File: src/rtl/imem_loader_pkg.sv
// Shared definitions for the instruction-memory loader: state encoding, default
// capacity and the start-request range check.
package imem_loader_pkg;

    localparam logic [1:0] ST_IDLE    = 2'd0;
    localparam logic [1:0] ST_COLLECT = 2'd1;
    localparam logic [1:0] ST_WRITE   = 2'd2;
    localparam logic [1:0] ST_FIN     = 2'd3;

    localparam int unsigned DEPTH_BYTES_DEFAULT = 262144;

    // Evaluated at 64 bits so base + 4*words can never wrap.
    function automatic logic range_bad(input logic [31:0] base, input logic [63:0] words,
                                       input logic [63:0] depth);
        logic [63:0] last;
        last = 64'(base) + (words << 2);
        return (base[1:0] != 2'b00) || (last > depth);
    endfunction

endpackage

File: src/rtl/word_packer.sv
// Assembles four bytes into a little-endian word, one lane per accepted byte.
// The word output already includes the byte being written this cycle.
module word_packer (
    input  logic        clk,
    input  logic        rst,
    input  logic        clr,
    input  logic        be,
    input  logic [7:0]  byte_in,
    input  logic [1:0]  lane,
    output logic [31:0] word
);

    logic [31:0] word_q;

    always_comb begin
        word = word_q;
        if (be) begin
            word[{lane, 3'b000} +: 8] = byte_in;
        end
    end

    always_ff @(posedge clk or posedge rst) begin
        if (rst) begin
            word_q <= '0;
        end else if (clr) begin
            word_q <= '0;
        end else begin
            word_q <= word;
        end
    end

endmodule

File: src/rtl/imem_loader.sv
// Streams bytes into 32-bit instruction-memory writes starting at a word-aligned
// base address, with a range check on every load request.
module imem_loader
    import imem_loader_pkg::*;
#(
    parameter int unsigned DEPTH_BYTES = DEPTH_BYTES_DEFAULT,
    parameter int unsigned LEN_W       = 18
) (
    input  logic             CLK,
    input  logic             RST,
    input  logic             START,
    input  logic [31:0]      BASE,
    input  logic [LEN_W-1:0] LEN,
    input  logic [7:0]       BYTE_IN,
    input  logic             BYTE_VALID,
    output logic             BYTE_READY,
    output logic             WE,
    output logic [31:0]      WADDR,
    output logic [31:0]      WDATA,
    output logic             BUSY,
    output logic             DONE,
    output logic             ERR
);

    logic [1:0]       state_q, state_d;
    logic [31:0]      base_q;
    logic [LEN_W-1:0] len_q;
    logic [LEN_W-1:0] word_cnt_q;
    logic [LEN_W-1:0] cnt_inc;
    logic [1:0]       lane_q;
    logic             err_q;
    logic [31:0]      waddr_q;
    logic [31:0]      wdata_q;
    logic             start_ok;
    logic             accept;
    logic             bad;
    logic [31:0]      pk_word;

    assign start_ok = START && (state_q == ST_IDLE);
    assign accept   = BYTE_VALID && BYTE_READY;
    assign bad      = range_bad(BASE, 64'(LEN), 64'(DEPTH_BYTES));
    assign cnt_inc  = word_cnt_q + LEN_W'(1);

    word_packer u_packer (
        .clk     (CLK),
        .rst     (RST),
        .clr     (start_ok),
        .be      (accept),
        .byte_in (BYTE_IN),
        .lane    (lane_q),
        .word    (pk_word)
    );

    always_comb begin
        state_d = state_q;
        case (state_q)
            ST_IDLE: begin
                if (START) begin
                    state_d = (bad || (LEN == '0)) ? ST_FIN : ST_COLLECT;
                end
            end
            ST_COLLECT: begin
                if (accept && (lane_q == 2'd3)) begin
                    state_d = ST_WRITE;
                end
            end
            ST_WRITE: state_d = (cnt_inc == len_q) ? ST_FIN : ST_COLLECT;
            default:  state_d = ST_IDLE;
        endcase
    end

    always_ff @(posedge CLK or posedge RST) begin
        if (RST) begin
            state_q    <= ST_IDLE;
            base_q     <= '0;
            len_q      <= '0;
            word_cnt_q <= '0;
            lane_q     <= '0;
            err_q      <= 1'b0;
            waddr_q    <= '0;
            wdata_q    <= '0;
        end else begin
            state_q <= state_d;
            if (start_ok) begin
                base_q     <= BASE;
                len_q      <= LEN;
                err_q      <= bad;
                word_cnt_q <= '0;
                lane_q     <= '0;
            end
            if (accept) begin
                lane_q <= lane_q + 2'd1;
                // Capture address and data with the last byte so they are
                // valid during the write cycle and held afterwards.
                if (lane_q == 2'd3) begin
                    waddr_q <= base_q + (32'(word_cnt_q) << 2);
                    wdata_q <= pk_word;
                end
            end
            if (state_q == ST_WRITE) begin
                word_cnt_q <= cnt_inc;
            end
        end
    end

    assign BYTE_READY = (state_q == ST_COLLECT);
    assign WE         = (state_q == ST_WRITE);
    assign BUSY       = (state_q != ST_IDLE);
    assign DONE       = (state_q == ST_FIN);
    assign ERR        = err_q;
    assign WADDR      = waddr_q;
    assign WDATA      = wdata_q;

endmodule

File: config.mk
export PLATFORM = asap7
export DESIGN_NAME = imem_loader
export DESIGN_NICKNAME = d
export VERILOG_FILES = /design/src/rtl/imem_loader_pkg.sv /design/src/rtl/word_packer.sv /design/src/rtl/imem_loader.sv
export SDC_FILE = /design/constraint.sdc
export NUM_CORES = 1
export LEC_CHECK = 0
export BUFFER_PORTS_ARGS = -buffer_cell BUFx2_ASAP7_75t_R
export CORE_ASPECT_RATIO = 1.4
export CORE_MARGIN = 3
export CORE_UTILIZATION = 34
export CORNER = TC
export DETAILED_ROUTE_END_ITERATION = 10
export GPL_TIMING_DRIVEN = 0
export HOLD_SLACK_MARGIN = 3.0
export PLACE_DENSITY = 0.54
export SETUP_SLACK_MARGIN = 20.0
export SYNTH_ARGS = -nofsm -noshare
export SYNTH_HDL_FRONTEND = slang
export SYNTH_SLANG_ARGS = --single-unit
File: constraint.sdc
# times in ps, capacitances in fF
create_clock -name CLK -period 955 [get_ports CLK]
set_input_delay 47.75 -clock CLK [delete_from_list [all_inputs] [get_ports CLK]]
set_output_delay 47.75 -clock CLK [all_outputs]
set_load 1 [all_outputs]
# [Yosys cells after proc, flatten, opt, wreduce, memory -nomap -nowiden]
# Index checks and enable logic that the tools add are counted.
[totals] register_bits=169 input_bits=62 output_inout_bits=69 wordCells=49
[op_classes] addsub=5 n_lt_le_gt_ge=1 eq_ne=7 shift=2 muxes=12 reduce_logical=13
[op_table] cell="32-bit 2-to-1 mux" n=2
[op_table] cell="18-bit 2-to-1 mux" n=2
[op_table] cell="32-bit by 20-bit adder with 33-bit output" n=1
[op_table] cell="33-bit by 19-bit greater-than comparator with 1-bit output, second input constant" n=1
[op_table] cell="32-bit by 20-bit adder with 32-bit output" n=1
[op_table] cell="32-bit bitwise mux" n=1
[op_table] cell="8-bit by 7-bit variable shift with 32-bit output, first input constant" n=1
[op_table] cell="8-bit by 7-bit indexed part select with 32-bit output" n=1
[op_table] cell="18-bit by 1-bit adder with 18-bit output, second input constant" n=1
[op_table] cell="18-bit == test" n=1
[op_table] cell="18-bit zero test" n=1
[op_table] cell="2-bit 2-to-1 mux" n=6
[op_table] cell="2-bit nonzero test" n=4
[op_table] cell="5-bit negator with 7-bit output" n=1
[op_table] cell="2-bit == test, second input constant" n=3
[op_table] cell="2-bit one-hot mux with 3 select lines" n=1
[op_table] cell="2-bit AND reduction" n=2
[op_table] cell="1-bit logical AND" n=3
[op_table] cell="2-bit by 1-bit adder with 2-bit output, second input constant" n=1
[op_table] cell="2-bit by 1-bit == test with 1-bit output, second input constant" n=1
[op_table] cell="2-bit zero test" n=1
[op_table] cell="1-bit logical OR" n=2
[op_table] cell="2-bit by 1-bit != test with 1-bit output, second input constant" n=1
[op_table] cell="2-bit != test, second input constant" n=1

# [Longest topological paths before layout]
# Gate-level depths: netlist of run 1.
[depth] depth_word=7 depth_mapped=15 mapped_depth_nobuf=13

# [Modules after synthesis]
# Synthesis of run 1 repeated with hierarchy kept, for this count alone.
[hier_totals] cells_unflattened=1181 hier_area_um2=163.646
[modules_own_cells] module="imem_loader" instances=1 cells_per_inst=978 area_per_inst_um2=135.609 seq_area_each_um2=51.934
[modules_own_cells] module="word_packer" instances=1 cells_per_inst=203 area_per_inst_um2=28.037 seq_area_each_um2=12.131

# [Worst setup path before layout of run 1]
# No wires, ideal clock.
[synth_path] path_kind="reg-to-reg" from="register word_cnt_q[0]" to="register waddr_q[31], in the netlist WADDR[31]" setup_ps=8.5 t_arrival_ps=527.4 required_ps=946.5 setup_slack_ps=419.1 stages_incl_launch_ff=16 n_path_buf=2 synth_period_minus_slack_ps=535.9 path_cell_list="DFFASRHQNx1 > BUFx3 > NOR2x1 > FAx1 > MAJx2 > MAJx2 > OA21x2 > OA21x2 > OA21x2 > OR5x1 > OA211x2 > OA21x2 > BUFx2 > OR3x1 > OR4x1 > OA211x2"
[synth_between] elab_chain_len=1
[synth_lines] element="from (decl)" line_no="imem_loader.sv:28" rtl="logic [LEN_W-1:0] word_cnt_q;"
[synth_lines] element="from (signal assigned)" line_no="imem_loader.sv:101" rtl="word_cnt_q <= cnt_inc;"
[synth_lines] element="32-bit by 20-bit adder with 32-bit output" line_no="imem_loader.sv:96" rtl="waddr_q <= base_q + (32'(word_cnt_q) << 2);"
[synth_lines] element="to (signal assigned)" line_no="imem_loader.sv:96"
[synth_lines] element="to (decl)" line_no="imem_loader.sv:32" rtl="logic [31:0] waddr_q;"
# No other way between the ends.
# A chain may end at the register's enable or synchronous reset.

# [Worst setup path after layout of run 1]
# Ends and elaborated chain as after synthesis.

==> results.toml, run 1 <==
[critical_path]
r2r_cells = 15
rrSetupSlack_ps = 385
crit_arrival_ps = 639
crit_path_end_kind = "register"
crit_type = "register to register"
timing.rr.end = "WADDR[31]"
r2r_start = "word_cnt_q[0]"
cp-start-kind = "register"
required_ps = 1024
path_max_fanout = 9

[global_routing]
grt_use_total_pct = 6.10
grt_pass1_wl_mm = 5.49
grt_pass1_vias = 9541
grt-ovfl-total = 0
grt_max_degree = 49

[sta]
relSlewSlack_pct = 67.9
maxSlewViolCount = 0
fin_crit_sh_pct = 59.7
worst_slew_pin_slew_ps = 103
clock_skew_ps = 6.59
max_freq_ghz = 1.75
hold_viol = 0
setup_viol = 0
rsz0062_at_grt = "false"
setup_tns_ps = 0
worst_slack_ps = 385
min_period_ps = 570

[routing]
routed-via-count = 10400
drc_errors = 0
wl_mm = 3.65
dr.max_layer_used = "M5"
vias_per_cell = 6.61
routedWlPerCell_um = 2.32
drt_first_iter_violations = 159
drt-m2-wl_mm = 1.36
dr.pass1.iters = 4
dr_wl_m3_mm = 1.90
dr_wl_m4_um = 291
ant_nets = 0

[floorplan]
die_w_um = 23.5
start_util_pct = 34.5
pin_count = 131
fp.coreArea_um2 = 425
die_area_um2 = 720
die_y_um = 30.6
placementRows = 90

[worst_hold_path]
hold_class = "input port to register"
hold_end = "base_q[24]"
hold_start = "BASE[24]"
min_delay_path_depth = 3

[clock_network]
numCtsBuffers = 17
cts_setup_buffers = 0
h-tree-depth = 4
insertion_delay_ps = 80
path_clk_slew_ps = 13
cts_resized = 0
cts_tree = "built"
cts.sinks = 161
clock_path_buffers = 2
cts_root_buffer = "BUFx8"

[placed_design]
dp_hpwl_mm = 2.97
routabilityCongestion = 0.541
io_buffers = 127
pre_cts_slack_ps = 389

[final_layout]
area_delta_synth_final_pct = 22.9
fillers = 2209
drive_gt1_share_pct = 45.9
final_nets = 1450
layout_commonest_cell = "BUFx2"
antenna_cells = 0
layout_common_cells = "BUFx2 (242), DFFASRHQNx1 (161), TIEHIx1 (161)"
utilization_pct = 42.4

[power_and_ir_drop]
total_leakage_power_nw = 134
power_density_nw_per_um2 = 6180
peakVddDrop_mv = 2.04

[synthesis]
ys_seq_elements = 161
yosysUniqueCellTypes = 38
ys_seq_area_share_pct = 41.7
yosysWarnings = 1
synth_area_um2 = 147
syn-instance-count = 1022
synth_area_per_cell_um2 = 0.143

[run_status]
status = "finished clean"

[job]
drv_cap = 0
[through the flow]
step | hold slack, ps | area (µm²) | total power, mW | instances
2_1_floorplan | 54.8 | 154 | 0.784 | 1182
3_3_place_gp | 56.9 | 168 | 0.896 | 1489
3_5_place_dp | 57.1 | 169 | 0.899 | 1492
4_1_cts | 7.43 | 180 | 1.12 | 1577
5_1_grt | 8.32 | 180 | 1.16 | 1577
6_report | 12.4 | 180 | 1.11 | 1577
[worst max-delay path by stage]
stage / end / from / slack, ps / cells past startpoint
4_1_cts: WADDR[31] / base_q[2] / 383 / 14
3_3_place_gp: base_q[22] / RST / 304 / 2
5_1_grt: WADDR[31] / base_q[2] / 366 / 14
2_1_floorplan: WADDR[31] / word_cnt_q[0] / 419 / 15
6_report: WADDR[31] / word_cnt_q[0] / 385 / 15
3_5_place_dp: WADDR[31] / word_cnt_q[0] / 389 / 15
[flip-flops by register name (all words and copies together), names as in the netlist]
| signal | cells |
|---|---|
| lane_q | 2 |
| WADDR | 32 |
| word_cnt_q | 18 |
| len_q | 18 |
| ERR | 1 |
| u_packer.word_q | 24 |
| state_q | 2 |
| WDATA | 32 |
| base_q | 32 |
[critical path, stage by stage (launching register included)]
cell and delay (ps):
DFFASRHQNx1 54, BUFx3 29, NOR2x1 22, FAx1 32, MAJx2 36, MAJx2 30
OA21x2 27, OA21x2 28, OA21x2 29, OR5x1 40, OA211x2 44, OA21x2 26
BUFx2 30, OR3x1 49, OR4x1 42, OA211x2 38
[cells by family after synthesis]
logic type / count (synthesis) / share of synthesized area (%)
other: 1 / 0.0299
AND/OR/NAND/NOR: 281 / 17.3
XOR/XNOR: 102 / 11.2
flip-flops: 161 / 41.7
buffers and inverters: 161 / 6.14
adder cells (fa/ha/maj): 27 / 2.47
AO/OA/AOI/OAI: 289 / 21.2
[synth_stat cells (all sizes together)]
master | instances | area [µm²]
OA211 | 51 | 5.95
AO21 | 60 | 5.25
NOR2 | 16 | 1.40
AND2 | 31 | 2.71
AOI211 | 1 | 0.175
OR3 | 31 | 2.71
OR5 | 8 | 0.933
AO32 | 1 | 0.117
OA221 | 1 | 0.233
OA21 | 122 | 12.5
NAND2 | 121 | 10.6
OA222 | 1 | 0.175
OR4 | 21 | 2.14
AO22 | 3 | 0.394
OAI21 | 31 | 3.62
INV | 99 | 4.33
AND3 | 19 | 1.66
OAI22 | 2 | 0.292
AND4 | 6 | 0.612
OA22 | 2 | 0.292
AO221 | 6 | 0.875
BUF | 62 | 4.67
MAJ | 26 | 3.41
AOI21 | 5 | 0.583
FA | 1 | 0.204
AO31 | 2 | 0.467
XOR2 | 49 | 7.86
OR2 | 25 | 2.27
AND5 | 3 | 0.350
OA31 | 1 | 0.219
TIEHI | 1 | 0.0437
XNOR2 | 53 | 8.51
DFFASRHQN | 161 | 61.0
[area by class of cell]
class / instances / area [µm²] / share of cell area, %
multi-input combinational: 699 / 76.5 / 42.5
sequential: 161 / 61.0 / 33.9
timing repair buffer: 186 / 14.7 / 8.14
tie: 161 / 7.04 / 3.91
clock buffer: 21 / 5.96 / 3.31
tap: 180 / 5.25 / 2.91
buffer: 62 / 4.67 / 2.59
inverter: 99 / 4.37 / 2.43
clock inverter: 8 / 0.671 / 0.372
[power breakdown]
part           switching (mW)  leakage, nW  total (mW)  internal (mW)
Combinational           0.228         96.0       0.513          0.284
Sequential             0.0672         27.6       0.380          0.313
Clock                  0.0861         10.1       0.221          0.135
[metal layers]
metal	vias up	track usage, %
M7	-	0
M6	0	0
M5	0	1.59
M4	64	2.28
M3	368	13.3
M2	5978	12.3
M1	4011	-
[repair_timing]
action / CTS / global route
setup endpoints to repair: 0 / 0
hold endpoints to repair: 78 / 0
hold buffers: 56 / 0
(Power assumes the default switching activity.)
==> run 2: changes to the inputs <==
==> constraint.sdc (replaced) <==
# times in ps, capacitances in fF
create_clock -name CLK -period 570 [get_ports CLK]
set_input_delay 28.5 -clock CLK [delete_from_list [all_inputs] [get_ports CLK]]
set_output_delay 28.5 -clock CLK [all_outputs]
set_load 1 [all_outputs]
==> results.toml, run 2 (same netlist as run 1, synthesis figures left out) <==
[run_status]
status = "finished clean"

[final_layout]
area_delta_synth_final_pct = 26.7
layout_common_cells = "BUFx2 (302), DFFASRHQNx1 (161), TIEHIx1 (161)"
final_nets = 1520
layout_commonest_cell = "BUFx2"
antenna_cells = 0
utilization_pct = 43.7
drive_gt1_share_pct = 48.7

[critical_path]
crit_arrival_ps = 613
critPathLaunch = "base_q[2]"
crit_path_end_kind = "register"
required_ps = 640
cp-start-kind = "register"
timing.rr.end = "WADDR[31]"
rrSetupSlack_ps = 27
path_max_fanout = 8
r2r_cells = 14
crit_type = "register to register"
crit_end = "WADDR[31]"
r2r_start = "base_q[2]"

[power_and_ir_drop]
peakVddDrop_mv = 3.43
power_density_nw_per_um2 = 10200
p_total_mw = 1.89
total_leakage_power_nw = 140

[sta]
hold_viol = 0
setup_viol = 0
relSlewSlack_pct = 60.5
clock_skew_ps = 5.93
setup_tns_ps = 0
worst_slew_pin_slew_ps = 127
maxSlewViolCount = 0
rsz0062_at_grt = "true"
fin_crit_sh_pct = 95.3
max_freq_ghz = 1.84
hold_ws_ps = 7.76
min_period_ps = 543

[routing]
dr.pass1.iters = 4
routedWlPerCell_um = 2.28
vias_per_cell = 6.51
routed-via-count = 10700
drt_first_iter_violations = 177
drc_errors = 0
ant_nets = 0
wl_mm = 3.76

[placed_design]
routabilityCongestion = 0.541
io_buffers = 127
dp_hpwl_mm = 2.97

[clock_network]
cts.sinks = 161
cts_tree = "built"
clock_path_buffers = 2
path_clk_slew_ps = 13
h-tree-depth = 4
numCtsBuffers = 17
insertion_delay_ps = 79
cts_root_buffer = "BUFx8"

[worst_hold_path]
hold_class = "input port to register"

[global_routing]
grt-ovfl-total = 0
grt_max_degree = 49
grt_pass1_wl_mm = 5.65
grt_use_total_pct = 6.28
grt_pass1_vias = 9899

[floorplan]
fp.coreArea_um2 = 425
placementRows = 90
die_y_um = 30.6
pin_count = 131
start_util_pct = 34.5
die_area_um2 = 720
die_w_um = 23.5

[job]
drv_cap = 0
-- run 2: report_power, final --
group / internal, mW / switching [mW] / total (mW)
Clock: 0.226 / 0.144 / 0.370
Combinational: 0.493 / 0.388 / 0.881
Sequential: 0.524 / 0.113 / 0.636
Total: 1.24 / 0.645 / 1.89
-- run 2: how the worst min path moves through the flow --
stage	start	end	slack (ps)	cells after the start
global route	BYTE_IN[5]	u_packer.word_q[21]	4	3
floorplan	BYTE_IN[6]	WDATA[30]	36	2
detailed placement	RST	WDATA[1]	48	2
global placement	WDATA[30]	WDATA[30]	57	1
CTS	START	state_q[1]	3	3
finish	START	state_q[1]	8	3
-- run 2: critical path, stage by stage (launching register included) --
cell and delay, ps:
DFFASRHQNx1 74, NOR2x2 21, FAx1 28, MAJx2 35, MAJx2 30, OA21x2 27, OA21x2 28, OA21x2 29
OR5x1 39, OA211x2 45, OA21x2 26, BUFx3 25, OR3x2 45, OR4x1 39, OA211x2 37
-- run 2: layer usage --
layer | global-route usage (%) | routed length, µm | vias up
M7 | 0 | 0 | -
M6 | 0 | 0 | 0
M5 | 1.59 | 104 | 0
M4 | 2.34 | 304 | 68
M3 | 13.8 | 1970 | 389
M2 | 12.6 | 1380 | 6109
M1 | - | - | 4151
-- run 2: cell type report --
| type | instances | area, µm² |
|---|---|---|
| Tap cell | 180 | 5.25 |
| Multi-Input combinational cell | 699 | 76.5 |
| Inverter | 99 | 4.39 |
| Sequential cell | 161 | 61.0 |
| Buffer | 62 | 4.77 |
| Fill cell | 2239 | 240 |
| Timing Repair Buffer | 256 | 19.9 |
| Clock inverter | 8 | 0.671 |
| Clock buffer | 21 | 5.96 |
| Tie cell | 161 | 7.04 |
-- run 2: what timing repair did --
| action | CTS | global route |
|---|---|---|
| gates resized for setup | 5 | 1 |
| pin swaps | 2 | 5 |
| setup buffers | 3 | 6 |
| hold endpoints to repair | 106 | 0 |
| endpoints found under the setup margin | 5 | 4 |
| hold buffers | 117 | 0 |
| gates cloned | 0 | 0 |
-- run 2: through the flow --
| step | instances | area [µm²] | setup WS, ps |
|---|---|---|---|
| after CTS | 1641 | 185 | 21.4 |
| after detailed placement | 1492 | 169 | 4.15 |
| after global routing | 1647 | 186 | 8.90 |
| after global placement | 1489 | 168 | -61.9 |
| final | 1647 | 186 | 26.9 |
| after floorplan | 1182 | 154 | 34.1 |
